[config.mk]
export PLATFORM = asap7
export DESIGN_NAME = tone_pwm_gen
export DESIGN_NICKNAME = d
export VERILOG_FILES = /design/src/rtl/tone_pkg.sv /design/src/rtl/tone_pwm_gen_tick_div.sv /design/src/rtl/tone_pwm_gen.sv
export SDC_FILE = /design/constraint.sdc
export NUM_CORES = 1
export LEC_CHECK = 0
export BUFFER_PORTS_ARGS = -buffer_cell BUFx2_ASAP7_75t_R
export CORE_ASPECT_RATIO = 0.8
export CORE_MARGIN = 2
export CORE_UTILIZATION = 35
export CORNER = TC
export DETAILED_ROUTE_END_ITERATION = 10
export PLACE_DENSITY_LB_ADDON = 0.15
export SETUP_SLACK_MARGIN = 20.0
export SLEW_MARGIN = 30
export SYNTH_ARGS = -nofsm -noshare
export SYNTH_HDL_FRONTEND = slang
export SYNTH_SLANG_ARGS = --single-unit
[constraint.sdc]
# times in ps, capacitances in fF
create_clock -name clk -period 815 [get_ports clk]
set_input_delay 163 -clock clk [delete_from_list [all_inputs] [get_ports clk]]
set_output_delay 163 -clock clk [all_outputs]
set_load 1 [all_outputs]
[src/rtl/tone_pkg.sv]
// Shared definitions for the keypad tone generator: state encoding and
// default timing parameters.
package tone_pkg;

    typedef enum logic {
        ST_IDLE = 1'b0,
        ST_PLAY = 1'b1
    } state_e;

    localparam int DEF_BASE  = 1000;
    localparam int DEF_STEP  = 100;
    localparam int DEF_PRESC = 50;

    // Counter width able to hold 0..max_val, never narrower than one bit.
    function automatic int cnt_width(input int max_val);
        return (max_val > 1) ? $clog2(max_val + 1) : 1;
    endfunction

endpackage

[src/rtl/tone_pwm_gen_tick_div.sv]
// Clock prescaler: counts 0..PRESC-1 while enabled and flags the last count
// as a tick. A synchronous clear parks the count at zero.
module tick_div
    import tone_pkg::*;
#(
    parameter int PRESC = DEF_PRESC
) (
    input  logic clk,
    input  logic rst,
    input  logic clr,
    input  logic en,
    output logic tick
);

    localparam int CW = cnt_width(PRESC - 1);
    localparam logic [CW-1:0] LAST = CW'(PRESC - 1);

    logic [CW-1:0] cnt_q;
    logic [CW-1:0] cnt_d;

    // Tick is a pure function of the count so the caller can gate it
    // without creating a combinational path back through clr/en.
    assign tick = (cnt_q == LAST);

    always_comb begin
        cnt_d = cnt_q;
        if (clr) begin
            cnt_d = '0;
        end else if (en) begin
            cnt_d = (cnt_q == LAST) ? '0 : cnt_q + 1'b1;
        end
    end

    always_ff @(posedge clk or posedge rst) begin
        if (rst) begin
            cnt_q <= '0;
        end else begin
            cnt_q <= cnt_d;
        end
    end

endmodule

[src/rtl/tone_pwm_gen.sv]
// Keypad-driven square-wave tone generator: latches a key position as a
// period length N and plays a programmable-duty tone, sustained or one-shot.
module tone_pwm_gen
    import tone_pkg::*;
#(
    parameter int POS_W = 4,
    parameter int NW    = 16,
    parameter int BASE  = DEF_BASE,
    parameter int STEP  = DEF_STEP,
    parameter int PRESC = DEF_PRESC,
    parameter int HOLD  = 200
) (
    input  logic             clk,
    input  logic             rst,
    input  logic             key_down,
    input  logic [POS_W-1:0] pos,
    input  logic             mode,
    input  logic [3:0]       duty,
    output logic             pwm_out,
    output logic [NW-1:0]    n_cur,
    output logic             busy,
    output logic             note_start
);

    localparam int SW  = NW + POS_W;
    localparam int PCW = cnt_width(HOLD);
    localparam logic [SW-1:0]  N_MAX    = {{POS_W{1'b0}}, {NW{1'b1}}};
    localparam logic [PCW-1:0] LAST_PER = PCW'(HOLD - 1);

    state_e          state_q, state_d;
    logic            key_q;
    logic [NW-1:0]   n_cur_q, n_cur_d;
    logic [NW-1:0]   thr_q, thr_d;
    logic [NW-1:0]   phase_q, phase_d;
    logic [PCW-1:0]  per_q, per_d;
    logic            pwm_q, pwm_d;
    logic            note_start_q, note_start_d;

    logic [SW-1:0]   n_wide;
    logic [NW-1:0]   n_new;
    logic [NW+3:0]   thr_prod;
    logic [NW-1:0]   thr_new;
    logic            latch;
    logic            tick_raw;
    logic            tick_clr;
    logic            tick_en;
    logic            phase_last;

    // Period length is formed in a widened word so it can be saturated.
    assign n_wide   = SW'(BASE) + SW'(STEP) * SW'(pos);
    assign n_new    = (n_wide > N_MAX) ? N_MAX[NW-1:0] : n_wide[NW-1:0];
    assign thr_prod = {4'b0000, n_new} * {{NW{1'b0}}, duty};
    assign thr_new  = thr_prod[NW+3:4];

    // A zero-length note is meaningless, so such a press is dropped entirely.
    assign latch      = key_down & ~key_q & (n_new != '0);
    assign phase_last = (phase_q == n_cur_q - 1'b1);

    tick_div #(
        .PRESC (PRESC)
    ) u_tick_div (
        .clk  (clk),
        .rst  (rst),
        .clr  (tick_clr),
        .en   (tick_en),
        .tick (tick_raw)
    );

    always_comb begin
        state_d      = state_q;
        n_cur_d      = n_cur_q;
        thr_d        = thr_q;
        phase_d      = phase_q;
        per_d        = per_q;
        note_start_d = 1'b0;
        tick_clr     = 1'b0;
        tick_en      = 1'b0;

        if (latch) begin
            state_d      = ST_PLAY;
            n_cur_d      = n_new;
            thr_d        = thr_new;
            phase_d      = '0;
            per_d        = '0;
            note_start_d = 1'b1;
            tick_clr     = 1'b1;
        end else begin
            case (state_q)
                ST_IDLE: begin
                    phase_d  = '0;
                    per_d    = '0;
                    tick_clr = 1'b1;
                end
                ST_PLAY: begin
                    if (!mode && !key_down) begin
                        state_d  = ST_IDLE;
                        phase_d  = '0;
                        per_d    = '0;
                        tick_clr = 1'b1;
                    end else begin
                        tick_en = 1'b1;
                        if (tick_raw) begin
                            if (phase_last) begin
                                phase_d = '0;
                                if (mode && per_q == LAST_PER) begin
                                    state_d = ST_IDLE;
                                    per_d   = '0;
                                end else if (per_q != '1) begin
                                    per_d = per_q + 1'b1;
                                end
                            end else begin
                                phase_d = phase_q + 1'b1;
                            end
                        end
                    end
                end
                default: begin
                    state_d = ST_IDLE;
                end
            endcase
        end

        pwm_d = (state_d == ST_PLAY) && (phase_d < thr_d);
    end

    always_ff @(posedge clk or posedge rst) begin
        if (rst) begin
            state_q      <= ST_IDLE;
            key_q        <= 1'b0;
            n_cur_q      <= '0;
            thr_q        <= '0;
            phase_q      <= '0;
            per_q        <= '0;
            pwm_q        <= 1'b0;
            note_start_q <= 1'b0;
        end else begin
            state_q      <= state_d;
            key_q        <= key_down;
            n_cur_q      <= n_cur_d;
            thr_q        <= thr_d;
            phase_q      <= phase_d;
            per_q        <= per_d;
            pwm_q        <= pwm_d;
            note_start_q <= note_start_d;
        end
    end

    assign pwm_out    = pwm_q;
    assign n_cur      = n_cur_q;
    assign busy       = (state_q == ST_PLAY);
    assign note_start = note_start_q;

endmodule

After elaboration in Yosys (flattened, before gate mapping):

Cells that the tools add are included.

* bits in registers: 66
* output and inout port bits: 19
* logic and storage cells: 67

* bitwise logic cells: 4
* $lt $le $gt $ge: 2
* $add $sub $neg: 5
* muxes and demuxes: 30
* eq/ne operators: 7
* multipliers: 2
* reductions and logical operators: 8

Operators by type and width (number)
* 16-bit two-way mux: 6
* 8-bit two-way mux: 6
* 16-bit case mux with 2 select lines: 1
* 16-bit by 4-bit multiplier with 20-bit output: 1
* 6-bit two-way mux: 3
* 16-bit by 1-bit adder with 16-bit output (second input constant): 1
* 16-bit == test: 1
* 12-bit by 16-bit greater-than comparator with 1-bit output (second input constant): 1
* 16-bit < comparator: 1
* 8-bit case mux with 2 select lines: 1
* 16-bit nonzero test: 1
* 16-bit by 1-bit subtractor with 16-bit output (second input constant): 1
* 10-bit by 11-bit adder with 12-bit output (first input constant): 1
* 1-bit two-way mux: 12
* 5-bit by 4-bit multiplier with 9-bit output (first input constant): 1
* 8-bit by 1-bit adder with 8-bit output (second input constant): 1
* 8-bit == test (second input constant): 1
* 4-bit by 1-bit != test with 1-bit output (second input constant): 2
* 8-bit != test (second input constant): 1
* 6-bit by 1-bit adder with 6-bit output (second input constant): 1
* 6-bit == test (second input constant): 1
* 5-bit by 1-bit != test with 1-bit output (second input constant): 1
* 1-bit logical AND: 3
* 3-bit AND reduction: 1
* 5 further kinds: 8

Logic depth before layout (Yosys ltp):

Gate-level depths: netlist (run 1).

* word-level depth: 9
* mapped depth: 23

Modules after synthesis:

A second synthesis (run 1) with hierarchy kept.

* cell total of the unflattened synthesis: 595
* area total of the unflattened synthesis: 76.632 um2

Modules (own cells, without submodules)
* tone_pwm_gen: instances 1, cells an instance 561, area each 71.252 um2
* tick_div: instances 1, cells an instance 34, area each 5.380 um2

Worst setup path before layout (run 1):

OpenSTA, ideal clock, no wires.

* path kind: in2reg
* from: input pos[0]
* to: register pwm_q (netlist: pwm_out)
* setup time: 7.7 ps
* required time: 807.3 ps
* cell stages on the path: 22
* data arrival time: 868.3 ps
* path slack: -61.0 ps
* path through: BUFx2 -> XOR2x2 -> XNOR2x2 -> AND2x2 -> FAx1 -> INVx1 -> FAx1 -> INVx1 -> FAx1 -> AND3x1 -> AO21x1 -> INVx1 -> XNOR2x2 -> OR3x1 -> OA211x2 -> OR3x1 -> AO22x1 -> OA31x2 -> OA21x2 -> OA211x2 -> OR4x1 -> AND3x2

* cells in the longest elaborated chain, start to end: 9
* elaborated cells between the ends (all ways): 12
* classes of those cells: add/sub (1); mul (2); order compare (2); mux (4); bitwise (1); reduce/logical (2)

RTL lines
* from (decl): RTL line tone_pwm_gen.sv:16 `input logic [POS_W-1:0] pos,`
* 5-bit by 4-bit multiplier with 9-bit output *: RTL line tone_pwm_gen.sv:50 `assign n_wide = SW'(BASE) + SW'(STEP) * SW'(pos);`
* 10-bit by 11-bit adder with 12-bit output *: RTL line tone_pwm_gen.sv:50
* 12-bit by 16-bit greater-than comparator with 1-bit output: RTL line tone_pwm_gen.sv:51 `assign n_new = (n_wide > N_MAX) ? N_MAX[NW-1:0] : n_wide[NW-1:0];`
* 16-bit two-way mux *: RTL line tone_pwm_gen.sv:51
* branches (longest 2 deep; another with 16-bit by 4-bit multiplier with 20-bit output)
* 16-bit two-way mux *: RTL line tone_pwm_gen.sv:79 `if (latch) begin`
* net thr_d[2]: RTL line tone_pwm_gen.sv:33 `logic [NW-1:0] thr_q, thr_d;`
* 16-bit < comparator *: RTL line tone_pwm_gen.sv:123 `pwm_d = (state_d == ST_PLAY) && (phase_d < thr_d);`
* 1-bit logical AND *: RTL line tone_pwm_gen.sv:123
* net pwm_d: RTL line tone_pwm_gen.sv:36 `logic pwm_q, pwm_d;`
* to (signal assigned): RTL line tone_pwm_gen.sv:143 `pwm_q <= pwm_d;`
* to (decl): RTL line tone_pwm_gen.sv:36

Mark *: on every way through the listed nets, which the timed path passes.
A chain may end at the register's enable or synchronous reset.

Worst setup path in the final report (run 1):

* from: input pos[2]
* to: register pwm_q (netlist: pwm_out)

The elaborated chain is that of the path after synthesis.

==> results of run 1 <==
-- metal layers --
metal,GRT usage [%],vias up,part of all wire (%)
M1,-,2028,-
M2,14.9,3116,46
M3,9.93,224,45
M4,1.68,23,7.6
M5,1.10,0,1.6
M6,0,0,0
M7,0,-,0
-- sequential cells by signal, summed over array words and instances, names as in the netlist --
signal and cells:
pwm_out 1, note_start 1, busy 1, phase_q 16, thr_q 16, n_cur 10, key_q 1, u_tick_div.cnt_q 6
per_q 8
-- final cells by class --
type	instances	share of cell area, %
repair buffers	68	7.21
inverters	58	3.03
multi-input cells	415	54.5
flip-flops and latches	60	26.5
tie cells	66	3.37
well taps	94	3.20
clock buffers	15	2.13
-- placed cells by master (no fill, tap or decap), types with 3 or more instances in the layout --
cell / instances
NAND2x1_ASAP7_75t_R: 38
BUFx4_ASAP7_75t_R: 9
TIELOx1_ASAP7_75t_R: 6
AOI22x1_ASAP7_75t_R: 3
OA211x2_ASAP7_75t_R: 10
AO221x1_ASAP7_75t_R: 6
MAJx2_ASAP7_75t_R: 8
XNOR2x2_ASAP7_75t_R: 27
BUFx6f_ASAP7_75t_R: 3
BUFx2_ASAP7_75t_R: 26
OR4x1_ASAP7_75t_R: 13
AND3x1_ASAP7_75t_R: 30
INVx1_ASAP7_75t_R: 54
AO21x1_ASAP7_75t_R: 36
OA31x2_ASAP7_75t_R: 4
AND2x4_ASAP7_75t_R: 3
OA21x2_ASAP7_75t_R: 26
OR3x1_ASAP7_75t_R: 26
NOR2x1_ASAP7_75t_R: 18
INVx2_ASAP7_75t_R: 4
XOR2x2_ASAP7_75t_R: 27
AOI21x1_ASAP7_75t_R: 8
AND2x2_ASAP7_75t_R: 46
TIEHIx1_ASAP7_75t_R: 60
OR2x2_ASAP7_75t_R: 22
AO22x1_ASAP7_75t_R: 4
AND4x1_ASAP7_75t_R: 9
DFFASRHQNx1_ASAP7_75t_R: 60
FAx1_ASAP7_75t_R: 16
OAI21x1_ASAP7_75t_R: 16
AND5x1_ASAP7_75t_R: 4
BUFx3_ASAP7_75t_R: 39
-- per-stage QoR --
stage	worst slack (ps)	instance area, sq um
final	40.9	85.7
after global routing	21.1	85.7
after CTS	42.7	85.1
after detailed placement	-22.0	83.3
after global placement	-16.5	83.3
after floorplan	-19.0	78.0
-- worst max-delay path: stages --
cell	delay (ps)
BUFx2_ASAP7_75t_R	21
AND2x2_ASAP7_75t_R	25
XOR2x2_ASAP7_75t_R	25
AO22x1_ASAP7_75t_R	27
XOR2x2_ASAP7_75t_R	37
FAx1_ASAP7_75t_R	41
INVx1_ASAP7_75t_R	19
FAx1_ASAP7_75t_R	26
INVx1_ASAP7_75t_R	20
FAx1_ASAP7_75t_R	68
AND3x1_ASAP7_75t_R	25
AO21x1_ASAP7_75t_R	29
INVx2_ASAP7_75t_R	13
XNOR2x2_ASAP7_75t_R	35
OR3x1_ASAP7_75t_R	26
OA211x2_ASAP7_75t_R	37
OR3x1_ASAP7_75t_R	31
AO22x1_ASAP7_75t_R	28
OA31x2_ASAP7_75t_R	25
OA21x2_ASAP7_75t_R	24
OA211x2_ASAP7_75t_R	31
OR4x1_ASAP7_75t_R	33
AND3x2_ASAP7_75t_R	18
-- worst max-delay path by stage --
stage	start	endpoint	slack, ps	depth (start not counted)
2_1_floorplan	pos[3]	pwm_out	-19	22
3_3_place_gp	pos[2]	pwm_out	-17	23
3_5_place_dp	pos[2]	pwm_out	-22	23
4_1_cts	pos[2]	pwm_out	43	23
5_1_grt	pos[2]	pwm_out	21	23
6_report	pos[2]	pwm_out	41	23
-- cell families after synthesis --
logic type / Yosys count / share of synthesized area, %
AO/OA/AOI/OAI: 120 / 18.3
XOR/XNOR: 56 / 12.1
adder cells (fa/ha/maj): 24 / 5.77
buffers and inverters: 92 / 7.08
flip-flops: 60 / 30.4
other: 2 / 0.117
AND/OR/NAND/NOR: 215 / 26.2
-- report_power, final --
part | leakage (nW) | switching (W) | internal, W
registers | 9.49 | 0.0000114 | 0.0000786
clock network | 2.30 | 0.0000307 | 0.0000405
logic | 52.3 | 0.0000690 | 0.0000812
total | 64.1 | 0.000111 | 0.000200
==> parameters.txt, run 1 <==
Parameter                              Value

Yosys
  Ys async rst share ... 100%
  Fraction of synthesized cell area taken by the top area cell type ... between 30% and 40%
  Mean area per synthesized cell ... 0.131 sq um
  Top cells by count, synth ... 60 x DFFASRHQNx1_ASAP7_75t_R, 56 x INVx1_ASAP7_75t_R, 48 x AND2x2_ASAP7_75t_R, 38 x NAND2x1_ASAP7_75t_R, 36 x AO21x1_ASAP7_75t_R
  Sequential share of the synthesized area ... about 30%
  Number of distinct library cells after synthesis ... 42
  Synth Flop Type ... DFFASRHQNx1_ASAP7_75t_R
  Post-synthesis instance total ... around 570
  Top cells by area, synth ... DFFASRHQNx1_ASAP7_75t_R 30%, XNOR2x2_ASAP7_75t_R 5.8%, XOR2x2_ASAP7_75t_R 5.8%
  Most repeated cell in the gate-level netlist after synthesis ... DFFASRHQNx1_ASAP7_75t_R
  Cell type with the highest aggregate area in the netlist ... DFFASRHQNx1_ASAP7_75t_R
  Synthesis warning total ... 1
  Summed instance area of the synthesized netlist ... 74.8 sq um
  Post-synthesis sequential element count ... 60

Timing
  Maximum clock skew at final layout ... between 4 and 5 ps
  Post-route clock period utilization ... a little over nine tenths
  Fin Setup TNS ... 0 ps
  Min Hold Slack ... slightly above 60 ps
  Transition time at the pin with the least slew margin ... approximately 170 ps
  Final slew viol count ... 0
  Setup repair after global routing missed its margin ... no
  Minimum clock period after layout ... ~770 ps
  Final Hold Vio Count ... 0
  Max Clk Rate ... around 1300 MHz
  Rel. slew slack ... between 40% and 50%
  Endpoints failing setup ... 0

Route
  Number of search-and-repair iterations in the first detailed-routing pass ... 4
  Final ANT Viol Nets ... 0
  Average wire length per cell after detail routing ... a little over 2 microns
  Number of design rule violations left after detail routing ... 0
  Vias after detailed routing ... between 5000 and 6000
  Via density ... slightly below 7
  Iteration-0 DRC Markers ... approximately 170
  WL final ... 1600 microns
  Wire length on M4 ... between 100 and 150 microns
  DR WL M3 ... approximately 710 microns
  M2 Wirelength ... 738 microns

Worst setup path
  FF-to-FF path depth ... 12
  Crit path launch type ... primary input
  Required time of the critical path ... 871 ps
  Data arrival time of the critical path ... between 800 and 900 ps
  Setup slack of the worst register-to-register path ... 255 ps
  Maximum fanout along the worst path ... 5
  WS Path Type ... in2reg
  Crit. End Element ... flip-flop
  R2R Path End ... pwm_out
  Startpoint of the lowest-slack register-to-register path ... u_tick_div.cnt_q[0]

Global route
  Total Routing Usage GR ... ~5.6%
  Via count of the first global-routing pass ... approximately 5000
  Wire length of the first global-routing pass ... 2520 microns
  Largest net degree at the start of global routing ... a little over 60
  Total gr overflow ... 0

Floorplan
  Die area ... roughly 350 sq um
  Ports ... 31
  CORE AREA ... about 210 sq um
  Starting density of the core ... about 36%
  Floorplan die height ... between 15 and 20 microns
  Number of placement rows ... 47
  Die extent in x ... between 20 and 25 microns

Min path
  Hold endpoint ... thr_q[1]
  HP Start ... thr_q[1]
  Type of the most critical hold path ... reg2reg
  Cells on Worst Hold Path ... 1

Clock network
  Clock tree from TritonCTS ... built
  Clock latency on the worst-skew pair ... about 63 ps
  Worst-case clock buffer depth ... 2
  Clock transition at the register clock pins on the worst setup and hold paths after CTS ... 21 ps
  Clock root buffer master ... BUFx4_ASAP7_75t_R
  Hold-fix buffers at CTS ... 0
  Number of sinks driven by the clock tree ... 60
  Number of buffers inserted during clock tree synthesis ... 9
  Number of gates resized after cts ... 0
  Buffer count from post-CTS setup fixing ... 0
  H-tree depth ... 3

Placed design
  Placer's final routability congestion estimate ... ~0.60
  Count of input and output buffers ... 24
  Total half-perimeter wirelength after legalization and detailed placement ... between 1000 and 1500 microns
  Cell total after placement ... 759

Cells and area
  Total Nets Final ... 706
  Fraction of layout cells with a size suffix above 1 ... 38.7%
  Area of all sequential standard cells ... approximately 23 sq um
  Post-Layout Cell Count ... between 700 and 800
  Area growth, synth to finish ... 14.7%
  Area of the multi-input gates ... 46.7 sq um
  Fill cell instance count of the final layout ... approximately 1000
  Fraction of the core area covered by cells at the end of the flow ... between 40% and 50%
  # diodes ... 0

Power and ir drop
  Final total power ... slightly above 0.0003 W
  Pleak ... 64.1 nW
  Power Dens Cells ... 3630 nW/um^2
  Peak ir drop on the vdd network ... 1.06 mV

Outcome
  Result of the run ... completed

Run
  Max-capacitance violation count ... 0
Power figures use the tool's default switching activity.
==> inputs of run 2 (changes only) <==
==> constraint.sdc (replaced) <==
# times in ps, capacitances in fF
create_clock -name clk -period 815 [get_ports clk]
set_input_delay 244.5 -clock clk [delete_from_list [all_inputs] [get_ports clk]]
set_output_delay 244.5 -clock clk [all_outputs]
set_load 1 [all_outputs]
==> parameters.txt, run 2 (synthesis results as in run 1) <==
Parameter                              Value

Timing
  Worst setup margin ... -24.9 ps (-65.7 ps)
  Endpoints failing setup ... 1 (+1)
  Rel. slew slack ... 61.3% (+14 points)
  Minimum clock period after layout ... 840 ps (+65.7 ps)
  Setup repair after global routing missed its margin ... yes
  Max Clk Rate ... 1190 MHz (-7.8%)
  Final Hold Vio Count ... 0 (unchanged)
  Transition time at the pin with the least slew margin ... 124 ps (-44.1 ps)
  Post-route clock period utilization ... 103% (+8.1 points)
  Final slew viol count ... 0 (unchanged)
  Maximum clock skew at final layout ... 4.94 ps (+0.540 ps)

Cells and area
  Total Nets Final ... 723 (+2.4%)
  Fraction of layout cells with a size suffix above 1 ... 40.4% (+1.7 points)
  # diodes ... 0 (unchanged)
  Most used cells in the layout excluding fill and tap cells ... 60 x DFFASRHQNx1_ASAP7_75t_R, 60 x TIEHIx1_ASAP7_75t_R, 57 x BUFx3_ASAP7_75t_R, 54 x INVx1_ASAP7_75t_R, 44 x AND2x2_ASAP7_75t_R
  Area growth, synth to finish ... 17.4%
  Post-Layout Inst Area ... 87.8 sq um (+2.4%)
  Post-Layout Cell Count ... 794 (+2.3%)

Placed design
  Total half-perimeter wirelength after legalization and detailed placement ... 1230 microns (-1.4%)
  Count of input and output buffers ... 24 (unchanged)
  Placement-stage cell area ... 84.2 sq um (+1.1%)
  Placer's final routability congestion estimate ... 0.598 (+0.12%)
  Cell total after placement ... 771 (+1.6%)

Global route
  Total gr overflow ... 0 (unchanged)
  M3 routing resource usage after global routing ... 10.0% (+0.078 points)
  M2 track demand over resource in global routing ... 14.8% (-0.057 points)
  Busiest metal layer after global routing ... M2
  Wire length of the first global-routing pass ... 2570 microns (+1.9%)
  Largest net degree at the start of global routing ... 61 (unchanged)
  Via count of the first global-routing pass ... 4974 (+2.0%)
  M4 usage ... 1.77% (+0.089 points)
  Total Routing Usage GR ... 5.69% (+0.037 points)

Worst setup path
  Required time of the critical path ... 872 ps (+2 ps)
  Crit path launch type ... primary input
  WS Path Type ... in2reg
  Crit. End Element ... flip-flop
  Maximum fanout along the worst path ... 4 (-1)
  Data arrival time of the critical path ... 897 ps (+67 ps)

Floorplan
  Die extent in x ... 20.3 microns (unchanged)
  Starting density of the core ... 36.2% (unchanged)
  CORE AREA ... 206 sq um (unchanged)
  Number of placement rows ... 47 (unchanged)
  Die area ... 347 sq um (unchanged)
  Ports ... 31 (unchanged)
  Floorplan die height ... 17.1 microns (unchanged)

Power and ir drop
  Peak ir drop on the vdd network ... 0.883 mV (-17%)
  Pleak ... 67.1 nW (+4.7%)
  Power Dens Cells ... 3600 nW/um^2 (-1.0%)

Clock network
  Clock transition at the register clock pins on the worst setup and hold paths after CTS ... 21 ps (about the same)
  Number of buffers inserted during clock tree synthesis ... 9 (unchanged)
  Worst-case clock buffer depth ... 2 (unchanged)
  Number of sinks driven by the clock tree ... 60 (unchanged)
  Hold-fix buffers at CTS ... 0 (unchanged)
  H-tree depth ... 3 (unchanged)
  Clock latency on the worst-skew pair ... 63 ps (about the same)
  Clock tree from TritonCTS ... built
  Clock root buffer master ... BUFx4_ASAP7_75t_R

Route
  Number of search-and-repair iterations in the first detailed-routing pass ... 4 (unchanged)
  Via density ... 6.86 (-1.3%)
  Vias after detailed routing ... 5445 (+1.0%)
  WL final ... 1590 microns (-0.69%)
  Number of design rule violations left after detail routing ... 0 (unchanged)
  Final ANT Viol Nets ... 0 (unchanged)
  Average wire length per cell after detail routing ... 2.00 microns (-2.9%)
  Iteration-0 DRC Markers ... 138 (-20%)

Outcome
  Result of the run ... finished, violations left
  Violated checks ... negative setup slack

Min path
  Type of the most critical hold path ... reg2reg

Run
  Max-capacitance violation count ... 0 (unchanged)
run 2: cell types whose count changed in the layout (fill, tap and decap cells not counted), moves of 2 or more:
cell / previous run / this run
BUFx10_ASAP7_75t_R: 2 / 0
BUFx3_ASAP7_75t_R: 39 / 57
AND2x2_ASAP7_75t_R: 46 / 44
AND2x4_ASAP7_75t_R: 3 / 5
BUFx2_ASAP7_75t_R: 26 / 21
INVx3_ASAP7_75t_R: 0 / 2
run 2: layout make-up:
class                           instances  area (sq um)
Timing Repair Buffer                   85          8.19
Sequential cell                        60          22.7
Tap cell                               94          2.74
Clock buffer                           13          1.52
Tie cell                               66          2.89
Inverter                               58          2.60
Multi-Input combinational cell        415          46.9
Fill cell                            1047           118
Clock inverter                          3         0.233
run 2: final timing paths:
kind,startpoint,to,slack [ps],cells past startpoint
worst max-delay path,pos[0],pwm_out,-25,20
worst min register to register,thr_q[1],thr_q[1],58,1
worst min-delay path,thr_q[1],thr_q[1],58,1
min in group asynchronous,rst,phase_q[14],196,3
worst max register to register,u_tick_div.cnt_q[0],pwm_out,255,12
max in group asynchronous,rst,phase_q[5],560,4
run 2: what timing repair did:
action                     CTS  global route
setup endpoints to repair    1             1
gates resized for setup     16             1
setup buffers                3             2
pin swaps                   19            18
run 2: critical path, stage by stage:
cell                 delay, ps
BUFx12f_ASAP7_75t_R         13
XOR2x2_ASAP7_75t_R          32
XNOR2x2_ASAP7_75t_R         37
BUFx3_ASAP7_75t_R           20
BUFx3_ASAP7_75t_R           20
NAND2x1_ASAP7_75t_R         14
FAx1_ASAP7_75t_R            67
FAx1_ASAP7_75t_R            87
OR2x2_ASAP7_75t_R           34
MAJx2_ASAP7_75t_R           29
MAJx2_ASAP7_75t_R           30
AO21x1_ASAP7_75t_R          23
XNOR2x2_ASAP7_75t_R         27
AO21x1_ASAP7_75t_R          29
OR4x1_ASAP7_75t_R           43
OA211x2_ASAP7_75t_R         40
OR2x2_ASAP7_75t_R           23
OA211x2_ASAP7_75t_R         31
OR4x1_ASAP7_75t_R           33
AND3x2_ASAP7_75t_R          18
run 2: metal layers:
metal	wire, microns	share of wire [%]
M2	737	46
M3	695	44
M4	123	7.7
M5	27	1.7
M6	0	0
M7	5	0.31
run 2: power breakdown:
part	switching [W]	total (W)	internal (W)
sequential	0.0000110	0.0000896	0.0000786
clock	0.0000331	0.0000679	0.0000347
combinational	0.0000706	0.000158	0.0000877
run 2: per-stage QoR:
step | total power [W] | TNS [ps] | hold slack [ps] | setup slack, ps | util [%]
floorplan | 0.000216 | -100 | 55.2 | -100 | -
global placement | 0.000243 | -120 | 58.2 | -100 | 40.8
detailed placement | 0.000244 | -133 | 58.4 | -103 | 40.8
CTS | 0.000316 | -26.8 | 58.3 | -26.8 | 42.1
global route | 0.000329 | -41.9 | 59.4 | -41.9 | 42.6
finish | 0.000316 | -24.9 | 58.2 | -24.9 | 42.6
==> inputs of run 3 (changes only) <==
==> constraint.sdc (replaced) <==
# times in ps, capacitances in fF
create_clock -name clk -period 850 [get_ports clk]
set_input_delay 255 -clock clk [delete_from_list [all_inputs] [get_ports clk]]
set_output_delay 255 -clock clk [all_outputs]
set_load 1 [all_outputs]
==> parameters.txt, run 3 (synthesis results as in run 1) <==
Parameter                              Value

Global route
  Busiest metal layer after global routing ... M2
  M3 routing resource usage after global routing ... 10.1% (+0.14 points)
  M4 usage ... 1.88% (+0.11 points)
  M2 track demand over resource in global routing ... 14.6% (-0.23 points)
  Wire length of the first global-routing pass ... 2530 microns (-1.8%)
  Largest net degree at the start of global routing ... 61 (unchanged)
  Total Routing Usage GR ... 5.68% (-0.011 points)
  Via count of the first global-routing pass ... 4976 (+0.040%)
  Total gr overflow ... 0 (unchanged)

Power and ir drop
  Switch share ... 35.7% (-0.65 points)
  Switch Pwr ... 0.000110 W (-4.2%)
  Flop pwr share ... 28.0% (-0.4 points)
  Power Dens Cells ... 3520 nW/um^2 (-2.1%)
  Pleak ... 66.4 nW (-1.0%)
  Combinational share of power ... 49.2% (-0.9 points)
  Clock power share ... 22.8% (+1.3 points)
  Cell-internal power ... 0.000198 W (-1.5%)
  Peak ir drop on the vdd network ... 0.872 mV (-1.2%)

Route
  Via density ... 6.88 (+0.31%)
  Iteration-0 DRC Markers ... 124 (-10%)
  Number of search-and-repair iterations in the first detailed-routing pass ... 4 (unchanged)
  Number of design rule violations left after detail routing ... 0 (unchanged)
  WL final ... 1610 microns (+1.5%)
  Average wire length per cell after detail routing ... 2.03 microns (+1.5%)
  Final ANT Viol Nets ... 0 (unchanged)
  Vias after detailed routing ... 5462 (+0.31%)

Min path
  HP Start ... thr_q[1]
  Type of the most critical hold path ... reg2reg
  Cells on Worst Hold Path ... 1 (unchanged)

Worst setup path
  FF-to-FF path depth ... 12 (unchanged)
  Required time of the critical path ... 907 ps (+34 ps)
  Crit path launch type ... primary input
  Data arrival time of the critical path ... 916 ps (+18 ps)
  Maximum fanout along the worst path ... 2 (-2)
  Worst setup path startpoint ... pos[3]
  Crit. End Element ... flip-flop
  Startpoint of the lowest-slack register-to-register path ... u_tick_div.cnt_q[0]
  WS Path Type ... in2reg

Cells and area
  Most used cells in the layout excluding fill and tap cells ... 60 x DFFASRHQNx1_ASAP7_75t_R, 60 x TIEHIx1_ASAP7_75t_R, 58 x BUFx3_ASAP7_75t_R, 54 x INVx1_ASAP7_75t_R, 44 x AND2x2_ASAP7_75t_R
  Post-Layout Cell Count ... 794 (unchanged)
  # diodes ... 0 (unchanged)
  Total Nets Final ... 723 (unchanged)
  Fraction of the core area covered by cells at the end of the flow ... 42.4% (-0.13 points)
  Fill cell instance count of the final layout ... 1049 (+0.19%)
  Area growth, synth to finish ... 17.1%
  Fraction of layout cells with a size suffix above 1 ... 40.4% (unchanged)

Outcome
  Violated checks ... negative setup slack
  Result of the run ... finished, violations left

Floorplan
  Number of placement rows ... 47 (unchanged)
  Die extent in x ... 20.3 microns (unchanged)
  Floorplan die height ... 17.1 microns (unchanged)
  CORE AREA ... 206 sq um (unchanged)
  Die area ... 347 sq um (unchanged)
  Ports ... 31 (unchanged)
  Starting density of the core ... 36.2% (unchanged)

Clock network
  Clock latency on the worst-skew pair ... 64 ps (about the same)
  Hold-fix buffers at CTS ... 0 (unchanged)
  Clock root buffer master ... BUFx4_ASAP7_75t_R
  Worst-case clock buffer depth ... 2 (unchanged)
  H-tree depth ... 3 (unchanged)
  Clock transition at the register clock pins on the worst setup and hold paths after CTS ... 20 ps (-2 ps)
  Number of buffers inserted during clock tree synthesis ... 9 (unchanged)
  Clock tree from TritonCTS ... built
  Number of sinks driven by the clock tree ... 60 (unchanged)

Placed design
  Placer's final routability congestion estimate ... 0.607 (+1.4%)
  Count of input and output buffers ... 24 (unchanged)
  Total half-perimeter wirelength after legalization and detailed placement ... 1240 microns (+0.74%)
  Cell total after placement ... 773 (+0.26%)

Timing
  Maximum clock skew at final layout ... 5.45 ps (+0.515 ps)
  Transition time at the pin with the least slew margin ... 194 ps (+70.2 ps)
  Final Hold Vio Count ... 0 (unchanged)
  Post-route clock period utilization ... 101%
  Rel. slew slack ... 39.4% (-22 points)
  Minimum clock period after layout ... roughly 860 ps
  Min Hold Slack ... 58.3 ps (+0.0760 ps)
  Setup repair after global routing missed its margin ... yes
  Endpoints failing setup ... 1 (unchanged)
  Max Clk Rate ... 1160 MHz
  Worst setup margin ... -8.83 ps (+16.0 ps)
  Final slew viol count ... 0 (unchanged)

Run
  Max-capacitance violation count ... 0 (unchanged)
[run 3: cell types whose count changed in the layout (fill, tap and decap cells not counted), sizes merged]
cell  before  now
INV       61   60
BUF       98   99
[run 3: repair_timing]
item                                   4_1_cts  5_1_grt
resized for setup                           16        2
endpoints found under the hold margin        0        0
pin swaps                                   19       12
setup endpoints to repair                    1        1
setup buffers                                3        2
cloned                                       0        0
[run 3: worst paths after layout]
kind                                to  slack (ps)
setup / recovery               pwm_out          -9
hold / removal                thr_q[1]          58
setup reg to reg               pwm_out         292
hold reg to reg               thr_q[1]          58
max in group asynchronous     thr_q[0]         559
min in group asynchronous  phase_q[14]         244
[run 3: cell type report]
| class | count | area [sq um] | area share [%] |
|---|---|---|---|
| inverter | 58 | 2.60 | 2.97 |
| sequential | 60 | 22.7 | 26.0 |
| tie | 66 | 2.89 | 3.30 |
| clock buffer | 14 | 1.75 | 2.00 |
| timing repair buffer | 85 | 7.76 | 8.86 |
| multi-input combinational | 415 | 46.9 | 53.6 |
| tap | 94 | 2.74 | 3.13 |
| clock inverter | 2 | 0.160 | 0.183 |
[run 3: worst max-delay path, cell delays in order]
cell	delay (ps)
BUFx12f_ASAP7_75t_R	13
XOR2x2_ASAP7_75t_R	32
XNOR2x2_ASAP7_75t_R	37
AND2x4_ASAP7_75t_R	20
FAx1_ASAP7_75t_R	38
INVx1_ASAP7_75t_R	20
FAx1_ASAP7_75t_R	50
INVx1_ASAP7_75t_R	21
FAx1_ASAP7_75t_R	69
AND3x1_ASAP7_75t_R	27
AO21x1_ASAP7_75t_R	27
INVx2_ASAP7_75t_R	13
XNOR2x2_ASAP7_75t_R	35
OR3x1_ASAP7_75t_R	26
OA211x2_ASAP7_75t_R	37
OR3x1_ASAP7_75t_R	33
AO22x2_ASAP7_75t_R	28
OA31x2_ASAP7_75t_R	24
OA21x2_ASAP7_75t_R	24
OA211x2_ASAP7_75t_R	31
OR4x1_ASAP7_75t_R	33
AND3x2_ASAP7_75t_R	18
[run 3: power groups by stage]
stage               Sequential (W)  Combinational, W  Clock [W]
global route             0.0000871          0.000159  0.0000746
floorplan                0.0000863          0.000121          0
global placement         0.0000878          0.000146          0
detailed placement       0.0000880          0.000147          0
finish                   0.0000862          0.000152  0.0000703
CTS                      0.0000863          0.000151  0.0000714
[run 3: routing by layer]
layer  vias to the layer above  routed length [microns]
M7                           -                        0
M6                           0                        0
M5                           0                       25
M4                          27                      128
M3                         240                      710
M2                        3134                      746
M1                        2061                        -
[run 3: metrics by stage]
step,cell area (sq um),TNS (ps),setup WS [ps],total power [W]
floorplan,78.0,-76.0,-76.0,0.000207
CTS,87.2,-3.08,-3.08,0.000309
finish,87.5,-8.83,-8.83,0.000308
global placement,84.4,-76.2,-76.2,0.000234
detailed placement,84.4,-80.8,-80.8,0.000235
global route,87.5,-19.9,-19.9,0.000321
